### src/rtl/alu_pkg.sv
// Shared ALU definitions: opcode encoding and flag bit positions.
// Latency: n/a (constants and types only).
// Backpressure: n/a.
package alu_pkg;

    // Opcode is {c13, c12}
    typedef enum logic [1:0] {
        OP_SHIFTL = 2'b00,
        OP_ADD    = 2'b01,
        OP_SHIFTR = 2'b10,
        OP_SUB    = 2'b11
    } alu_op_e;

    // Bit positions inside the 4-bit flag vector
    localparam int FLAG_C = 3;
    localparam int FLAG_O = 2;
    localparam int FLAG_N = 1;
    localparam int FLAG_Z = 0;

    localparam int DATA_W = 8;
    localparam int FLAGS_W = 4;

endpackage

### src/rtl/alu_adder8.sv
// 8-bit ripple-carry adder shared by ADD (cin=0) and SUB (b inverted, cin=1).
// Latency: purely combinational.
// Backpressure: none.
module alu_adder8
    import alu_pkg::*;
(
    input  logic [DATA_W-1:0] a,
    input  logic [DATA_W-1:0] b,
    input  logic              cin,
    output logic [DATA_W-1:0] sum,
    output logic              cout,
    output logic              ovf
);

    logic [DATA_W:0] w_carry;

    // Ripple the carry bit by bit from cin up to the carry-out of bit 7
    always_comb begin
        sum        = '0;
        w_carry    = '0;
        w_carry[0] = cin;
        for (int i = 0; i < DATA_W; i++) begin
            sum[i]       = a[i] ^ b[i] ^ w_carry[i];
            w_carry[i+1] = (a[i] & b[i]) | (w_carry[i] & (a[i] ^ b[i]));
        end
    end

    assign cout = w_carry[DATA_W];
    // Signed overflow: carry into the sign bit differs from carry out of it
    assign ovf  = w_carry[DATA_W] ^ w_carry[DATA_W-1];

endmodule

### src/rtl/alu.sv
// 8-bit ALU (shift left, add, arithmetic shift right, subtract) with C/O/N/Z flags.
// Latency: one cycle, result and flags registered together in one 12-bit flop bank.
// Backpressure: none; a new operation is accepted on every non-reset edge.
module alu
    import alu_pkg::*;
(
    input  logic                clk,
    input  logic                reset,
    input  logic [DATA_W-1:0]   alu_in_one,
    input  logic [DATA_W-1:0]   alu_in_two,
    input  logic                c12,
    input  logic                c13,
    output logic [DATA_W-1:0]   alu_result,
    output logic [FLAGS_W-1:0]  alu_flags
);

    alu_op_e                    w_op;
    logic                       w_is_sub;
    logic [DATA_W-1:0]          w_add_b;
    logic [DATA_W-1:0]          w_sum;
    logic                       w_cout;
    logic                       w_ovf;
    logic [DATA_W-1:0]          w_result;
    logic [FLAGS_W-1:0]         w_flags;
    logic [FLAGS_W+DATA_W-1:0]  r_out;

    assign w_op     = alu_op_e'({c13, c12});
    assign w_is_sub = (w_op == OP_SUB);
    // SUB reuses the adder as A + ~B + 1
    assign w_add_b  = w_is_sub ? ~alu_in_two : alu_in_two;

    alu_adder8 u_adder (
        .a    (alu_in_one),
        .b    (w_add_b),
        .cin  (w_is_sub),
        .sum  (w_sum),
        .cout (w_cout),
        .ovf  (w_ovf)
    );

    // Select result and C/O per opcode, then derive N/Z from the chosen result
    always_comb begin
        w_result = '0;
        w_flags  = '0;
        unique case (w_op)
            OP_SHIFTL: begin
                w_result         = {alu_in_one[DATA_W-2:0], 1'b0};
                w_flags[FLAG_C]  = alu_in_one[DATA_W-1];
                w_flags[FLAG_O]  = alu_in_one[DATA_W-1] ^ alu_in_one[DATA_W-2];
            end
            OP_SHIFTR: begin
                w_result         = {alu_in_one[DATA_W-1], alu_in_one[DATA_W-1:1]};
                w_flags[FLAG_C]  = alu_in_one[0];
                w_flags[FLAG_O]  = 1'b0;
            end
            OP_ADD, OP_SUB: begin
                w_result         = w_sum;
                w_flags[FLAG_C]  = w_cout;
                w_flags[FLAG_O]  = w_ovf;
            end
        endcase
        w_flags[FLAG_N] = w_result[DATA_W-1];
        w_flags[FLAG_Z] = (w_result == '0);
    end

    // Single output register; reset clears result and flags
    always_ff @(posedge clk) begin
        if (reset) begin
            r_out <= '0;
        end else begin
            r_out <= {w_flags, w_result};
        end
    end

    assign alu_result = r_out[DATA_W-1:0];
    assign alu_flags  = r_out[FLAGS_W+DATA_W-1:DATA_W];

endmodule

### config.mk
export PLATFORM = ihp-sg13g2
export DESIGN_NAME = alu
export DESIGN_NICKNAME = d
export VERILOG_FILES = /design/src/rtl/alu_pkg.sv /design/src/rtl/alu_adder8.sv /design/src/rtl/alu.sv
export SDC_FILE = /design/constraint.sdc
export NUM_CORES = 1
export LEC_CHECK = 0
export BUFFER_PORTS_ARGS = -buffer_cell sg13g2_buf_2
export CORE_MARGIN = 25
export CORE_UTILIZATION = 45
export CTS_CLUSTER_DIAMETER = 50
export DETAILED_ROUTE_END_ITERATION = 10
export PLACE_DENSITY = 0.77
export SETUP_SLACK_MARGIN = 0.05
export SYNTH_ARGS = -nofsm -noshare
export SYNTH_HDL_FRONTEND = slang
export SYNTH_SLANG_ARGS = --single-unit
### constraint.sdc
create_clock -name clk -period 2 [get_ports clk]
set_clock_uncertainty 0.15 [all_clocks]
set_input_delay 0.4 -clock clk [delete_from_list [all_inputs] [get_ports clk]]
set_output_delay 0.4 -clock clk [all_outputs]
set_load 0.1 [all_outputs]
### ihp-sg13g2_excerpts/config.mk
# From ihp-sg13g2/config.mk (excerpt)
# The design's config.mk overrides what is set with ?=.
export DONT_USE_CELLS += \
sg13g2_lgcp_1 \
sg13g2_sighold \
sg13g2_slgcp_1 \
sg13g2_dfrbp_2
export CORE_MARGIN ?= 17.5
export PLACE_DENSITY ?= 0.65
export MIN_ROUTING_LAYER    ?= Metal2
export MAX_ROUTING_LAYER    ?= Metal5
### ihp-sg13g2_excerpts/tech.lef
# From ihp-sg13g2/lef/sg13g2_tech.lef (excerpt)
LAYER Metal2
  TYPE ROUTING ;
  DIRECTION VERTICAL ;
  PITCH 0.48 ;
  WIDTH 0.20 ;
END Metal2
LAYER Metal3
  TYPE ROUTING ;
  DIRECTION HORIZONTAL ;
  PITCH 0.42 ;
  WIDTH 0.20 ;
END Metal3
LAYER Metal4
  TYPE ROUTING ;
  DIRECTION VERTICAL ;
  PITCH 0.48 ;
  WIDTH 0.20 ;
END Metal4
LAYER Metal5
  TYPE ROUTING ;
  DIRECTION HORIZONTAL ;
  PITCH 0.42 ;
  WIDTH 0.20 ;
END Metal5
# From ihp-sg13g2/lef/sg13g2_stdcell.lef (excerpt)
SITE CoreSite
  CLASS CORE ;
  SIZE 0.48 BY 3.78 ;
END CoreSite
### ihp-sg13g2_excerpts/setRC.tcl
# From ihp-sg13g2/setRC.tcl (excerpt)
# kohm/um and pF/um, for estimates until the routed wires are extracted.
set_layer_rc -layer Metal2 -resistance 2.53519E-03 -capacitance 1.69121E-04
set_layer_rc -layer Metal3 -resistance 1.54329E-03 -capacitance 1.82832E-04
set_layer_rc -layer Metal4 -resistance 6.31424E-04 -capacitance 1.66454E-04
set_layer_rc -layer Metal5 -resistance 6.84051E-04 -capacitance 8.57431E-05
set_wire_rc -signal -resistance 2.07259E-03 -capacitance 1.73072E-04
set_wire_rc -clock -resistance 2.48603E-03 -capacitance 1.44812E-04
### ihp-sg13g2_excerpts/cells.lib
/* Excerpt of the cell library that the flow read, with its values unchanged. Cells: for some kinds
   of gate, the type with the most instances after synthesis of run 1. It also covers part of the
   worst setup path after synthesis of run 1. Delay tables are given for some arcs of that path.
   Where several tables fit an arc's edges, the slowest sets its delay; tables that set no delay on
   this path are left out. Other cells, attributes and tables are omitted. */
/* ihp-sg13g2/lib/sg13g2_stdcell_typ_1p20V_25C.lib */
library (sg13g2_stdcell_typ_1p20V_25C) {
  delay_model : table_lookup;
  capacitive_load_unit (1,pf);
  leakage_power_unit : "1pW";
  time_unit : "1ns";
  voltage_unit : "1V";
  nom_temperature : 25;
  nom_voltage : 1.2;
  operating_conditions (sg13g2_stdcell_typ_1p20V_25C) {
    process : 1;
    temperature : 25;
    voltage : 1.2;
  }
  lu_table_template (TIMING_DELAY_7x7ds1) {
    variable_1 : input_net_transition;
    variable_2 : total_output_net_capacitance;
  }
  cell (sg13g2_a21oi_1) {
    area : 9.072;
    cell_leakage_power : 114.477;
    pin (Y) {
      direction : "output";
      function : "!((A1*A2)+B1)";
      max_capacitance : 0.3;
    }
    pin (A1) {
      direction : "input";
      capacitance : 0.00301392;
    }
    pin (A2) {
      direction : "input";
      capacitance : 0.00304949;
    }
    pin (B1) {
      direction : "input";
      capacitance : 0.00287829;
    }
  }
  cell (sg13g2_a221oi_1) {
    area : 14.5152;
    pin (Y) {
      direction : "output";
      function : "!((A1*A2)+(B1*B2)+C1)";
      max_capacitance : 0.3;
      timing () {
        related_pin : "B1";
        timing_sense : negative_unate;
        timing_type : combinational;
        when : "(A1 * !A2 * B2 * !C1)";
        cell_fall (TIMING_DELAY_7x7ds1) {
          index_1 ("0.0186, 0.0966, 0.174, 0.3294, 0.6408, 1.263, 2.5074");
          index_2 ("0.001, 0.0234, 0.039, 0.0648, 0.108, 0.18, 0.3");
          values ( \
            "0.0456987, 0.140543, 0.204977, 0.311165, 0.488858, 0.783945, 1.27583", \
            "0.0772352, 0.182867, 0.247744, 0.354006, 0.531577, 0.826971, 1.31864", \
            "0.0973099, 0.22022, 0.288454, 0.39594, 0.573366, 0.868583, 1.36089", \
            "0.125271, 0.279726, 0.35872, 0.474954, 0.656384, 0.951571, 1.4426", \
            "0.164035, 0.369101, 0.468489, 0.607673, 0.810948, 1.11896, 1.61198", \
            "0.214233, 0.495308, 0.626451, 0.807252, 1.05676, 1.41303, 1.94152", \
            "0.276867, 0.662791, 0.844992, 1.08689, 1.41815, 1.86809, 2.49803" \
          );
        }
      }
    }
    pin (A1) {
      direction : "input";
      capacitance : 0.00296655;
    }
    pin (A2) {
      direction : "input";
      capacitance : 0.00300247;
    }
    pin (B1) {
      direction : "input";
      capacitance : 0.00292453;
    }
    pin (B2) {
      direction : "input";
      capacitance : 0.00302059;
    }
    pin (C1) {
      direction : "input";
      capacitance : 0.0028559;
    }
  }
  cell (sg13g2_buf_4) {
    area : 14.5152;
    pin (X) {
      direction : "output";
      function : "A";
      max_capacitance : 1.2;
      timing () {
        related_pin : "A";
        timing_sense : positive_unate;
        timing_type : combinational;
        cell_fall (TIMING_DELAY_7x7ds1) {
          index_1 ("0.0186, 0.0966, 0.174, 0.3294, 0.6408, 1.263, 2.5074");
          index_2 ("0.001, 0.0936, 0.156, 0.2592, 0.432, 0.72, 1.2");
          values ( \
            "0.0624446, 0.126646, 0.162059, 0.219971, 0.3164, 0.47678, 0.744084", \
            "0.0998451, 0.165055, 0.200625, 0.258456, 0.354944, 0.515315, 0.782426", \
            "0.124525, 0.191821, 0.227359, 0.285247, 0.381483, 0.541902, 0.809068", \
            "0.159644, 0.231784, 0.267445, 0.325087, 0.421314, 0.581694, 0.848629", \
            "0.206049, 0.287523, 0.324136, 0.381138, 0.476863, 0.636349, 0.903047", \
            "0.260422, 0.356317, 0.393672, 0.451581, 0.546171, 0.704788, 0.970741", \
            "0.316414, 0.433542, 0.476436, 0.536923, 0.632485, 0.792146, 1.05667" \
          );
        }
      }
    }
    pin (A) {
      direction : "input";
      capacitance : 0.00370215;
    }
  }
  cell (sg13g2_nand2_2) {
    area : 10.8864;
    pin (Y) {
      direction : "output";
      function : "!(A*B)";
      max_capacitance : 0.6;
      timing () {
        related_pin : "B";
        timing_sense : negative_unate;
        timing_type : combinational;
        cell_fall (TIMING_DELAY_7x7ds1) {
          index_1 ("0.0186, 0.0966, 0.174, 0.3294, 0.6408, 1.263, 2.5074");
          index_2 ("0.001, 0.0468, 0.078, 0.1296, 0.216, 0.36, 0.6");
          values ( \
            "0.0335398, 0.133185, 0.199677, 0.309473, 0.493418, 0.799786, 1.31017", \
            "0.0573555, 0.170153, 0.237361, 0.347459, 0.53152, 0.838136, 1.34871", \
            "0.0707263, 0.201703, 0.271956, 0.383336, 0.567648, 0.874229, 1.38559", \
            "0.0874377, 0.253501, 0.332187, 0.450887, 0.638709, 0.946017, 1.45676", \
            "0.109149, 0.33448, 0.431088, 0.567201, 0.771483, 1.08904, 1.60204", \
            "0.141235, 0.454795, 0.580609, 0.752435, 0.993675, 1.34648, 1.8855", \
            "0.190172, 0.620193, 0.797667, 1.02807, 1.33693, 1.76615, 2.37824" \
          );
        }
      }
    }
    pin (A) {
      direction : "input";
      capacitance : 0.00559162;
    }
    pin (B) {
      direction : "input";
      capacitance : 0.00571313;
    }
  }
  cell (sg13g2_o21ai_1) {
    area : 9.072;
    cell_leakage_power : 126.64;
    pin (Y) {
      direction : "output";
      function : "!((A1+A2)*B1)";
      max_capacitance : 0.3;
    }
    pin (A1) {
      direction : "input";
      capacitance : 0.00337155;
    }
    pin (A2) {
      direction : "input";
      capacitance : 0.0033406;
    }
    pin (B1) {
      direction : "input";
      capacitance : 0.00320963;
    }
  }
  cell (sg13g2_xnor2_1) {
    area : 14.5152;
    cell_leakage_power : 194.767;
    pin (Y) {
      direction : "output";
      function : "!(A^B)";
      max_capacitance : 0.3;
    }
    pin (A) {
      direction : "input";
      capacitance : 0.00562179;
    }
    pin (B) {
      direction : "input";
      capacitance : 0.00508831;
    }
  }
}
## After elaboration in Yosys (flattened, before gate mapping)

Cells that the tools add are included.

- Register bits: 12
- Word-level logic and storage cells: 53

- Equality and inequality tests: 3
- Multiplexer cells: 3
- Reductions and logical operators: 3
- Bitwise logic cells: 43

Operators with widths:

| operator | count |
|---|---|
| 8-bit one-hot mux with 3 select lines | 1 |
| 1-bit XOR | 18 |
| 1-bit AND | 16 |
| 8-bit logical NOT | 1 |
| 8-bit two-way mux | 1 |
| 8-bit inverter | 1 |
| 1-bit bitwise OR | 8 |
| 2-bit one-hot mux with 3 select lines | 1 |
| 2-bit equality test (second input constant) | 2 |
| 2-bit by 1-bit equality test with 1-bit output (second input constant) | 1 |
| 2-bit logical NOT | 1 |
| 2-bit OR reduction | 1 |

## Depth between registers and ports, before layout

Gate-level depths: netlist of run 1.

- Depth after elaboration: 21
- Gate-level depth with buffers: 12
- Gate-level depth less buffers: 10

## Cells and area by module

From an unflattened synthesis of run 1, not the netlist that was laid out.

- Cells, all modules: 140
- Area total of the unflattened synthesis: 1,984.8 µm²

Modules (own cells, without submodules):

| module | area an instance (µm²) | sequential area each (µm²) | cells each | times used |
|---|---|---|---|---|
| alu | 1,241.0 | 538.9 | 69 | 1 |
| alu_adder8 | 743.8 | 0.0 | 71 | 1 |

## Least setup slack after synthesis of run 1

OpenSTA, ideal clock, no wires.

- Kind: input -> register
- From: in c13
- To: reg r_out[8]
- Stages: 11
- Setup time: 0.139 ns
- Arrival: 1.847 ns
- Path buffers: 1
- Path slack: -0.136 ns
- Cells stage by stage: nand2_2 -> a21o_1 -> a21oi_2 -> o21ai_1 -> a221oi_1 -> a221oi_1 -> or3_1 -> buf_4 -> mux2_1 -> o21ai_1 -> a221oi_1

- Word-level cells in the longest chain between the ends: 20
- Elaborated cells between the ends (all ways): 45

RTL lines:

| item | line | source |
|---|---|---|
| start: declaration | alu.sv:12 | `input logic c13,` |
| 2-bit equality test | alu.sv:28, alu.sv:45 |  |
| 8-bit two-way mux | alu.sv:30 | `assign w_add_b = w_is_sub ? ~alu_in_two : alu_in_two;` |
| 1-bit XOR | alu_adder8.sv:23, alu_adder8.sv:24 |  |
| 1-bit AND | alu_adder8.sv:24 | `w_carry[i+1] = (a[i] & b[i]) \| (w_carry[i] & (a[i] ^ b[i]));` |
| 1-bit bitwise OR | alu_adder8.sv:24 |  |
| 1-bit AND | alu_adder8.sv:24 |  |
| 1-bit bitwise OR | alu_adder8.sv:24 |  |
| 1-bit AND | alu_adder8.sv:24 |  |
| (+4 left out) | n/a |  |
| 1-bit bitwise OR | alu_adder8.sv:24 |  |
| 1-bit AND | alu_adder8.sv:24 |  |
| 1-bit bitwise OR | alu_adder8.sv:24 |  |
| 1-bit AND | alu_adder8.sv:24 |  |
| 1-bit bitwise OR | alu_adder8.sv:24 |  |
| 1-bit XOR | alu_adder8.sv:23 | `sum[i] = a[i] ^ b[i] ^ w_carry[i];` |
| 8-bit one-hot mux with 3 select lines * | alu.sv:45 | `unique case (w_op)` |
| 8-bit logical NOT * | alu.sv:63 | `w_flags[FLAG_Z] = (w_result == '0);` |
| end signal: assignment | alu.sv:71 | `r_out <= {w_flags, w_result};` |
| end: declaration | alu.sv:25 | `logic [FLAGS_W+DATA_W-1:0] r_out;` |

Mark *: on every way between the ends. The rest lies on a longest branch, timed or not.
A chain may end at the register's enable or synchronous reset.

## Final worst setup path of run 1

- From: in c13
- To: reg r_out[10]

- Word-level cells in the longest chain between the ends: 21
- Elaborated cells between the ends (all ways): 40

RTL lines:

| item | line | source |
|---|---|---|
| 2-bit equality test | alu.sv:28, alu.sv:45 |  |
| 8-bit two-way mux | alu.sv:30 |  |
| 1-bit XOR | alu_adder8.sv:24 |  |
| 1-bit AND | alu_adder8.sv:24 |  |
| 1-bit bitwise OR | alu_adder8.sv:24 |  |
| 1-bit AND | alu_adder8.sv:24 |  |
| 1-bit bitwise OR | alu_adder8.sv:24 |  |
| 1-bit AND | alu_adder8.sv:24 |  |
| (+5 left out) | n/a |  |
| 1-bit AND | alu_adder8.sv:24 |  |
| 1-bit bitwise OR | alu_adder8.sv:24 |  |
| 1-bit AND | alu_adder8.sv:24 |  |
| 1-bit bitwise OR | alu_adder8.sv:24 |  |
| 1-bit AND | alu_adder8.sv:24 |  |
| 1-bit bitwise OR | alu_adder8.sv:24 |  |
| 1-bit XOR | alu_adder8.sv:30 | `assign ovf = w_carry[DATA_W] ^ w_carry[DATA_W-1];` |
| 2-bit one-hot mux with 3 select lines * | alu.sv:45 |  |

Marked as above.

## Cells and area after synthesis of run 1, for the excerpt's cell types

Cells by type:

| cell type | count | total area (µm²) |
|---|---|---|
| a21oi_1 | 21 | 190.5 |
| o21ai_1 | 19 | 172.4 |
| xnor2_1 | 17 | 246.8 |
| a221oi_1 | 9 | 130.6 |
| buf_4 | 1 | 14.5 |
| nand2_2 | 1 | 10.9 |
| types not in the excerpt (22) | 122 | 1,553.1 |
| all cells | 190 | 2,318.8 |

## Slew, load and delay along the worst setup path after synthesis of run 1

OpenSTA, ideal clock, no wires.

- Kind: input -> register
- Arrival at the input port: 0.4000 ns

Arc by arc:

| cell type | pins | transitions | input slew (ns) | fanout | load (pF) | cell delay (ns) |
|---|---|---|---|---|---|---|
| nand2_2 | B -> Y | rise -> fall | 0.0000 | 10 | 0.0363 | 0.1023 |
| a21o_1 | A2 -> X | fall -> fall | 0.1146 | 1 | 0.0060 | 0.1514 |
| a21oi_2 | A2 -> Y | fall -> rise | 0.0371 | 5 | 0.0160 | 0.1022 |
| o21ai_1 | A2 -> Y | rise -> fall | 0.0961 | 2 | 0.0061 | 0.0865 |
| a221oi_1 | B2 -> Y | fall -> rise | 0.0621 | 6 | 0.0172 | 0.2688 |
| a221oi_1 | B1 -> Y | rise -> fall | 0.2813 | 2 | 0.0055 | 0.1458 |
| or3_1 | B -> X | fall -> fall | 0.1180 | 1 | 0.0036 | 0.1707 |
| buf_4 | A -> X | fall -> fall | 0.0367 | 6 | 0.0238 | 0.0870 |
| mux2_1 | S -> X | fall -> rise | 0.0335 | 1 | 0.0035 | 0.1297 |
| o21ai_1 | A2 -> Y | rise -> fall | 0.0344 | 2 | 0.0054 | 0.0631 |
| a221oi_1 | A2 -> Y | fall -> rise | 0.0632 | 1 | 0.0014 | 0.1396 |

- Arrival: 1.8470 ns
- Required time: 1.7115 ns
- Path slack: -0.1356 ns

==> insert_results.sql, run 1 <==
INSERT INTO impl_metrics (metric_group, metric, value, unit) VALUES
('sta', 'timing.final.ws_setup', '-0.0618', 'ns'),
('sta', 'fmaxAchievable', '485', 'MHz'),
('detailed_routing', 'dr_total_vias', '1512', ''),
('run_status', 'violations', 'negative setup slack', ''),
('run_status', 'status', 'finished, violations left', ''),
('floorplanning', 'count_of_standard_cell_rows', '18', ''),
('critical_path', 'worstPathCellList', 'buf_16 > and3_1 > o21ai_1 > a21oi_2 > buf_2 > o21ai_1 > buf_1 > a22oi_1 > a221oi_1 > or3_1 > buf_2 > mux2_1 > o21ai_1 > a21oi_1', ''),
('sta', 'rsz0062_at_grt', 'yes', ''),
('critical_path', 'critical-path-top-delay-family', 'compound AO/OA/AOI/OAI gates', ''),
('detailed_routing', 'vias_per_cell', '5.54', ''),
('sta', 'fanout_violations', '0', ''),
('worst_hold_path', 'min_path_type', 'in -> reg', ''),
('synthesis', 'post_synth_main_area_contributors', 'sg13g2_dfrbpq_1 (23%), sg13g2_xnor2_1 (11%), sg13g2_a21oi_1 (8.2%), sg13g2_o21ai_1 (7.4%), sg13g2_a221oi_1 (5.6%)', ''),
('critical_path', 'max_stage_delay', '0.20', 'ns'),
('pwr', 'power.ir.vdd_worst', '0.00189', 'V'),
('sta', 'finalSetupTns', '-0.149', 'ns'),
('placed_design', 'buffer_ports.inserted', '31', ''),
('synthesis', 'synth_largest_type_area_fraction', '23.2', '%'),
('synthesis', 'combined_area_of_all_synthesized_cells', '2320', 'um^2'),
('floorplanning', 'fp.dieArea', '14800', 'um^2'),
('synthesis', 'yosysTopAreaCell', 'sg13g2_dfrbpq_1', ''),
('detailed_routing', 'finalWirelength', '5.21', 'mm'),
('pwr', 'pwr_density_cell', '240', 'nW/um^2'),
('critical_path', 'critical-path-top-cell-by-count', 'sg13g2_o21ai_1', ''),
('placed_design', 'detailed_place_hpwl', '4.14', 'mm'),
('synthesis', 'syn_area_per_cell', '12.2', 'um^2'),
('cts', 'root_buffer', 'sg13g2_buf_4', ''),
('detailed_routing', 'drtAntennaViolNets', '0', ''),
('cts', 'clk_pin_slew', '0.04', 'ns'),
('final_layout', 'area_growth_syn_to_fin', '36.1', '%'),
('critical_path', 'critPathArrivalTime', '1.96', 'ns'),
('synthesis', 'post_synth_inst_count', '190', ''),
('detailed_routing', 'detail_route.drc_violations', '0', ''),
('sta', 'final_min_period_over_clock_period', '103', '%'),
('detailed_routing', 'route.detailed.wl_per_inst', '19.1', 'um'),
('final_layout', 'diodes', '0', ''),
('final_layout', 'largest_register_ffs', '11', ''),
('final_layout', 'biggest_registers_after_layout', 'r_out x11', ''),
('synthesis', 'synth-seq-area-share', '23.2', '%'),
('critical_path', 'critical-path-slowest-cell', 'sg13g2_a221oi_1', ''),
('floorplanning', 'placeableCoreArea', '4830', 'um^2'),
('placed_design', 'routabilityCongestion', '0.479', ''),
('sta', 'setup_viol', '3', ''),
('final_layout', 'drive_above_1_share', '18.3', '%'),
('synthesis', 'yosysWarnings', '1', ''),
('global_routing', 'grt_pass1_vias', '1481', ''),
('floorplanning', 'taps', '0', ''),
('critical_path', 'crit_path_start_kind', 'primary input', ''),
('floorplanning', 'die_w', '122', 'um'),
('sta', 'maxSlewViolCount', '0', ''),
('cts', 'cts_hold_buf', '0', ''),
('floorplanning', 'die_h', '122', 'um'),
('floorplanning', 'boundaryPins', '32', ''),
('final_layout', 'fin_nets', '294', ''),
('job', 'timing.max_cap.violations', '0', ''),
('cts', 'tritoncts', 'done', ''),
('final_layout', 'top_register', 'r_out', ''),
('synthesis', 'postSynth.topFlopCell', 'sg13g2_dfrbpq_1', ''),
('global_routing', 'maximum_number_of_pins_on_one_net_before_global_route_repair', '9', ''),
('global_routing', 'grt_pass1_wl', '8.55', 'mm'),
('global_routing', 'grt_antenna_before_repair', '0', ''),
('synthesis', 'postSynthRegisterBits', '11', ''),
('pwr', 'leakage', '121', 'nW'),
('critical_path', 'end_kind', 'flip-flop', ''),
('cts', 'tritoncts.num_buffers', '3', ''),
('cts', 'cts_max_path_buffers', '2', ''),
('placed_design', 'place_ws', '-0.238', 'ns'),
('sta', 'finalWorstPathRequiredPeriod', '2.06', 'ns'),
('synthesis', 'yosysUniqueCellTypes', '28', ''),
('detailed_routing', 'first_iter_violations', '128', ''),
('sta', 'slew_headroom', '91.4', '%');
per-stage QoR:
stage / util (%) / area (um^2) / cells / power (mW)
after global routing: 65.3 / 3160 / 273 / 0.798
final: 65.3 / 3160 / 273 / 0.756
after global placement: 60.1 / 2900 / 262 / 0.626
after CTS: 63.6 / 3070 / 268 / 0.742
after floorplan: - / 2400 / 200 / 0.547
after detailed placement: 60.1 / 2900 / 262 / 0.631
cells in the mapped netlist (4+ instances only):
cell / count
sg13g2_nand2_1: 16
sg13g2_xor2_1: 6
sg13g2_a221oi_1: 9
sg13g2_buf_1: 8
sg13g2_mux2_1: 4
sg13g2_inv_1: 12
sg13g2_a21oi_1: 21
sg13g2_xnor2_1: 17
sg13g2_nor3_1: 8
sg13g2_dfrbpq_1: 11
sg13g2_o21ai_1: 19
sg13g2_and2_1: 8
sg13g2_a21o_1: 4
sg13g2_nand3_1: 9
sg13g2_nor2_1: 15
sg13g2_and3_1: 4
report_power, final:
group	internal [mW]	switching, mW
combinational	0.127	0.207
clock	0.0565	0.0417
sequential	0.321	0.00281
total	0.505	0.251
placed cells by master (no fill, tap or decap):
master,synthesis,final
sg13g2_a21o_1,4,4
sg13g2_a21oi_1,21,17
sg13g2_a21oi_2,2,6
sg13g2_a221oi_1,9,9
sg13g2_a22oi_1,1,1
sg13g2_and2_1,8,8
sg13g2_and3_1,4,4
sg13g2_buf_1,8,42
sg13g2_buf_16,0,3
sg13g2_buf_2,2,34
sg13g2_buf_4,1,3
sg13g2_buf_8,0,1
sg13g2_dfrbpq_1,11,11
sg13g2_inv_1,12,13
sg13g2_mux2_1,4,4
sg13g2_nand2_1,16,15
sg13g2_nand2_2,1,2
sg13g2_nand2b_1,3,3
sg13g2_nand3_1,9,9
sg13g2_nand3b_1,1,1
sg13g2_nand4_1,1,1
sg13g2_nor2_1,15,15
sg13g2_nor2b_1,3,3
sg13g2_nor3_1,8,7
sg13g2_nor3_2,0,1
sg13g2_o21ai_1,19,19
sg13g2_or2_1,1,1
sg13g2_or3_1,2,2
sg13g2_tiehi,1,11
sg13g2_xnor2_1,17,17
sg13g2_xor2_1,6,6
cells by family (layout without fill, tap and decap cells):
logic type                count (synthesis)  count (layout)  synth area share, %
AOI/OAI and AO/OA                        56              56                 25.2
and+or+nand+nor                          72              72                 27.0
DFF                                      11              11                 23.2
buffers and inverters                    23              96                 6.73
xor gates and xnor gates                 23              23                 14.4
other                                     1              11                0.313
muxes                                     4               4                 3.13
routing by layer:
| layer | vias up | wire length [um] | GRT usage [%] |
|---|---|---|---|
| Metal1 | 823 | - | - |
| Metal2 | 657 | 2840 | 13.6 |
| Metal3 | 32 | 2230 | 7.24 |
| Metal4 | 0 | 132 | 0 |
| Metal5 | - | 0 | 0 |
layout make-up:
| cell class | count | area [um^2] |
|---|---|---|
| fillers | 273 | 1680 |
| multi-input cells | 155 | 1650 |
| repair buffers | 80 | 773 |
| flip-flops and latches | 11 | 539 |
| tie cells | 11 | 79.8 |
| inverters | 12 | 65.3 |
| clock buffers | 3 | 43.5 |
| clock inverters | 1 | 5.44 |
worst paths after layout:
check / from / endpoint / slack, ns / depth (start not counted)
max: c13 / r_out[10] / -0.06 / 14
min: reset / r_out[10] / 0.25 / 2
what timing repair did:
action / 4_1_cts / 5_1_grt
setup buffers: 2 / 7
endpoints found under the setup margin: 5 / 7
gates resized for setup: 11 / 7
pin swaps: 14 / 21
No activity file was read; power rests on OpenSTA's default activity.
==> inputs of run 2 (changes only) <==
Settings changed: CORE_MARGIN 25 to default.
==> insert_results.sql, run 2 (synthesis results as in run 1) <==
INSERT INTO impl_metrics (metric_group, metric, value, unit) VALUES
('run_status', 'status', 'finished, violations left', ''),
('run_status', 'violations', 'negative setup slack', ''),
('final_layout', 'footprint_of_the_multi_input_gates', '1650', 'um^2'),
('critical_path', 'critical-path-slowest-cell', 'sg13g2_a221oi_1', ''),
('global_routing', 'globalRouteOverflowTotal', '0', ''),
('final_layout', 'diodes', '0', ''),
('floorplanning', 'die_w', '107', 'um'),
('detailed_routing', 'dr.pass1.iters', '4', ''),
('critical_path', 'max_stage_delay', '0.22', 'ns'),
('sta', 'final_min_period_over_clock_period', '100', '%'),
('sta', 'finalHoldViolCount', '0', ''),
('pwr', 'finalPower', '0.750', 'mW'),
('final_layout', 'commonest_non_fill_non_tap_cell_in_the_layout', 'sg13g2_buf_1', ''),
('placed_design', 'detailed_place_hpwl', '3.85', 'mm'),
('cts', 'cts_max_path_buffers', '2', ''),
('final_layout', 'area_growth_syn_to_fin', '36.4', '%'),
('worst_hold_path', 'hp-start', 'reset', ''),
('worst_hold_path', 'holdPathStages', '2', ''),
('global_routing', 'grt_pass1_vias', '1492', ''),
('critical_path', 'worst-endpoint-required', '1.87', 'ns'),
('detailed_routing', 'detail_route.drc_violations', '0', ''),
('sta', 'timing.hold.ws', '0.249', 'ns'),
('sta', 'fanout_violations', '0', ''),
('final_layout', 'fin_nets', '294', ''),
('critical_path', 'end_kind', 'flip-flop', ''),
('cts', 'root_buffer', 'sg13g2_buf_4', ''),
('worst_hold_path', 'hold_critical_path_endpoint', 'r_out[10]', ''),
('critical_path', 'critPathArrivalTime', '1.88', 'ns'),
('placed_design', 'instance_area_at_placement', '2900', 'um^2'),
('final_layout', 'drive_above_1_share', '17.6', '%'),
('global_routing', 'gr-usage-all-layers', '6.23', '%'),
('detailed_routing', 'drtAntennaViolNets', '0', ''),
('placed_design', 'routabilityCongestion', '0.478', ''),
('critical_path', 'critPathMaxFanout', '4', ''),
('floorplanning', 'die_h', '107', 'um'),
('global_routing', 'grt_pass1_wl', '8.16', 'mm'),
('floorplanning', 'placeableCoreArea', '4870', 'um^2'),
('critical_path', 'cp-startpoint', 'c13', ''),
('critical_path', 'crit_buf_inv', '2', ''),
('detailed_routing', 'route.detailed.wl_per_inst', '17.6', 'um'),
('sta', 'timing.final.ws_setup', '-0.00512', 'ns'),
('sta', 'slew_headroom', '91.1', '%'),
('cts', 'tritoncts.num_buffers', '3', ''),
('cts', 'tritoncts', 'done', ''),
('detailed_routing', 'dr_total_vias', '1505', ''),
('cts', 'cts_hold_buf', '0', ''),
('final_layout', 'layout.filler_cells', '284', ''),
('detailed_routing', 'vias_per_cell', '5.51', ''),
('cts', 'cts_max_level', '1', ''),
('critical_path', 'crit_path_start_kind', 'primary input', ''),
('pwr', 'pwr_density_cell', '237', 'nW/um^2'),
('job', 'timing.max_cap.violations', '0', ''),
('pwr', 'leakage', '121', 'nW'),
('floorplanning', 'count_of_standard_cell_rows', '18', ''),
('worst_hold_path', 'min_path_type', 'in -> reg', ''),
('sta', 'setup_viol', '2', ''),
('floorplanning', 'floorplan.initialDensity', '47.7', '%'),
('critical_path', 'worstPathCellList', 'buf_16 > buf_8 > a21oi_2 > or3_1 > nand3_1 > and2_1 > a221oi_1 > a221oi_1 > or3_1 > mux2_1 > o21ai_1 > a221oi_1', ''),
('critical_path', 'critical-path-top-delay-family', 'compound AO/OA/AOI/OAI gates', ''),
('sta', 'rsz0062_at_grt', 'yes', ''),
('placed_design', 'buffer_ports.inserted', '31', ''),
('sta', 'fmaxAchievable', '499', 'MHz'),
('critical_path', 'critical_path_class', 'in -> reg', ''),
('cts', 'clk_pin_slew', '0.04', 'ns'),
('floorplanning', 'fp.dieArea', '11400', 'um^2'),
('sta', 'finalSetupTns', '-0.00644', 'ns'),
('sta', 'max_slew.worst_pin.slew', '0.222', 'ns'),
('global_routing', 'grt_antenna_before_repair', '0', ''),
('final_layout', 'top_register', 'r_out', ''),
('detailed_routing', 'finalWirelength', '4.81', 'mm'),
('sta', 'maxSlewViolCount', '0', ''),
('final_layout', 'register_area', '539', 'um^2'),
('pwr', 'power.ir.vdd_worst', '0.00142', 'V'),
('floorplanning', 'taps', '0', ''),
('final_layout', 'largest_register_ffs', '11', ''),
('sta', 'finalWorstPathRequiredPeriod', '2.01', 'ns'),
('final_layout', 'fin_area', '3160', 'um^2'),
('cts', 'numClockSinks', '11', ''),
('final_layout', 'biggest_registers_after_layout', 'r_out x11', ''),
('floorplanning', 'boundaryPins', '32', ''),
('detailed_routing', 'first_iter_violations', '118', ''),
('critical_path', 'number_of_cells_on_the_critical_path', '12', ''),
('global_routing', 'maximum_number_of_pins_on_one_net_before_global_route_repair', '9', ''),
('final_layout', 'most_frequent_cells_in_the_layout', 'sg13g2_buf_1 (44), sg13g2_buf_2 (30), sg13g2_o21ai_1 (19), sg13g2_xnor2_1 (17), sg13g2_a21oi_1 (17)', ''),
('critical_path', 'critical-path-top-cell-by-count', 'sg13g2_a221oi_1', '');
## run 2: cell count changes in the layout (fill, tap and decap cells not counted)
cell / before / now
sg13g2_nor3_2: 1 / 2
sg13g2_nor3_1: 7 / 6
sg13g2_nand2_2: 2 / 1
sg13g2_buf_8: 1 / 4
sg13g2_nand2_1: 15 / 16
sg13g2_buf_2: 34 / 30
sg13g2_buf_1: 42 / 44
sg13g2_buf_16: 3 / 2
## run 2: routing by layer
metal   routed length, um  track usage [%]
Metal3               2020             9.38
Metal2               2580             16.4
Metal4                212                0
Metal5                  0                0
## run 2: report_power, final
part / total [mW] / internal [mW] / switching [mW]
clock: 0.0978 / 0.0565 / 0.0413
sequential: 0.323 / 0.321 / 0.00246
combinational: 0.329 / 0.126 / 0.203
total: 0.750 / 0.503 / 0.247
## run 2: how the worst max path moves through the flow
stage	endpoint	slack [ns]
after floorplan	r_out[8]	-0.11
after global placement	r_out[8]	-0.16
after detailed placement	r_out[9]	-0.22
after CTS	r_out[8]	0.02
after global routing	r_out[8]	-0.15
final	r_out[8]	-0.005
## run 2: metrics by stage
step                      cells  worst slack [ns]  utilization, %
after floorplan             200            -0.110               -
after global placement      262            -0.160            59.7
after detailed placement    262            -0.223            59.7
after CTS                   273            0.0237            64.3
after global routing        273            -0.153            65.0
final                       273          -0.00512            65.0
## run 2: what timing repair did
action | 4_1_cts | 5_1_grt
pin swaps | 13 | 6
resized for setup | 11 | 6
endpoints found under the setup margin | 4 | 6
setup buffers | 7 | 2
gates cloned | 0 | 0
## run 2: final cells by class
type	count	area share [%]
multi-input combinational	155	52.3
clock inverter	1	0.172
tie	11	2.52
sequential	11	17.0
clock buffer	3	1.38
timing repair buffer	80	24.6
inverter	12	2.07
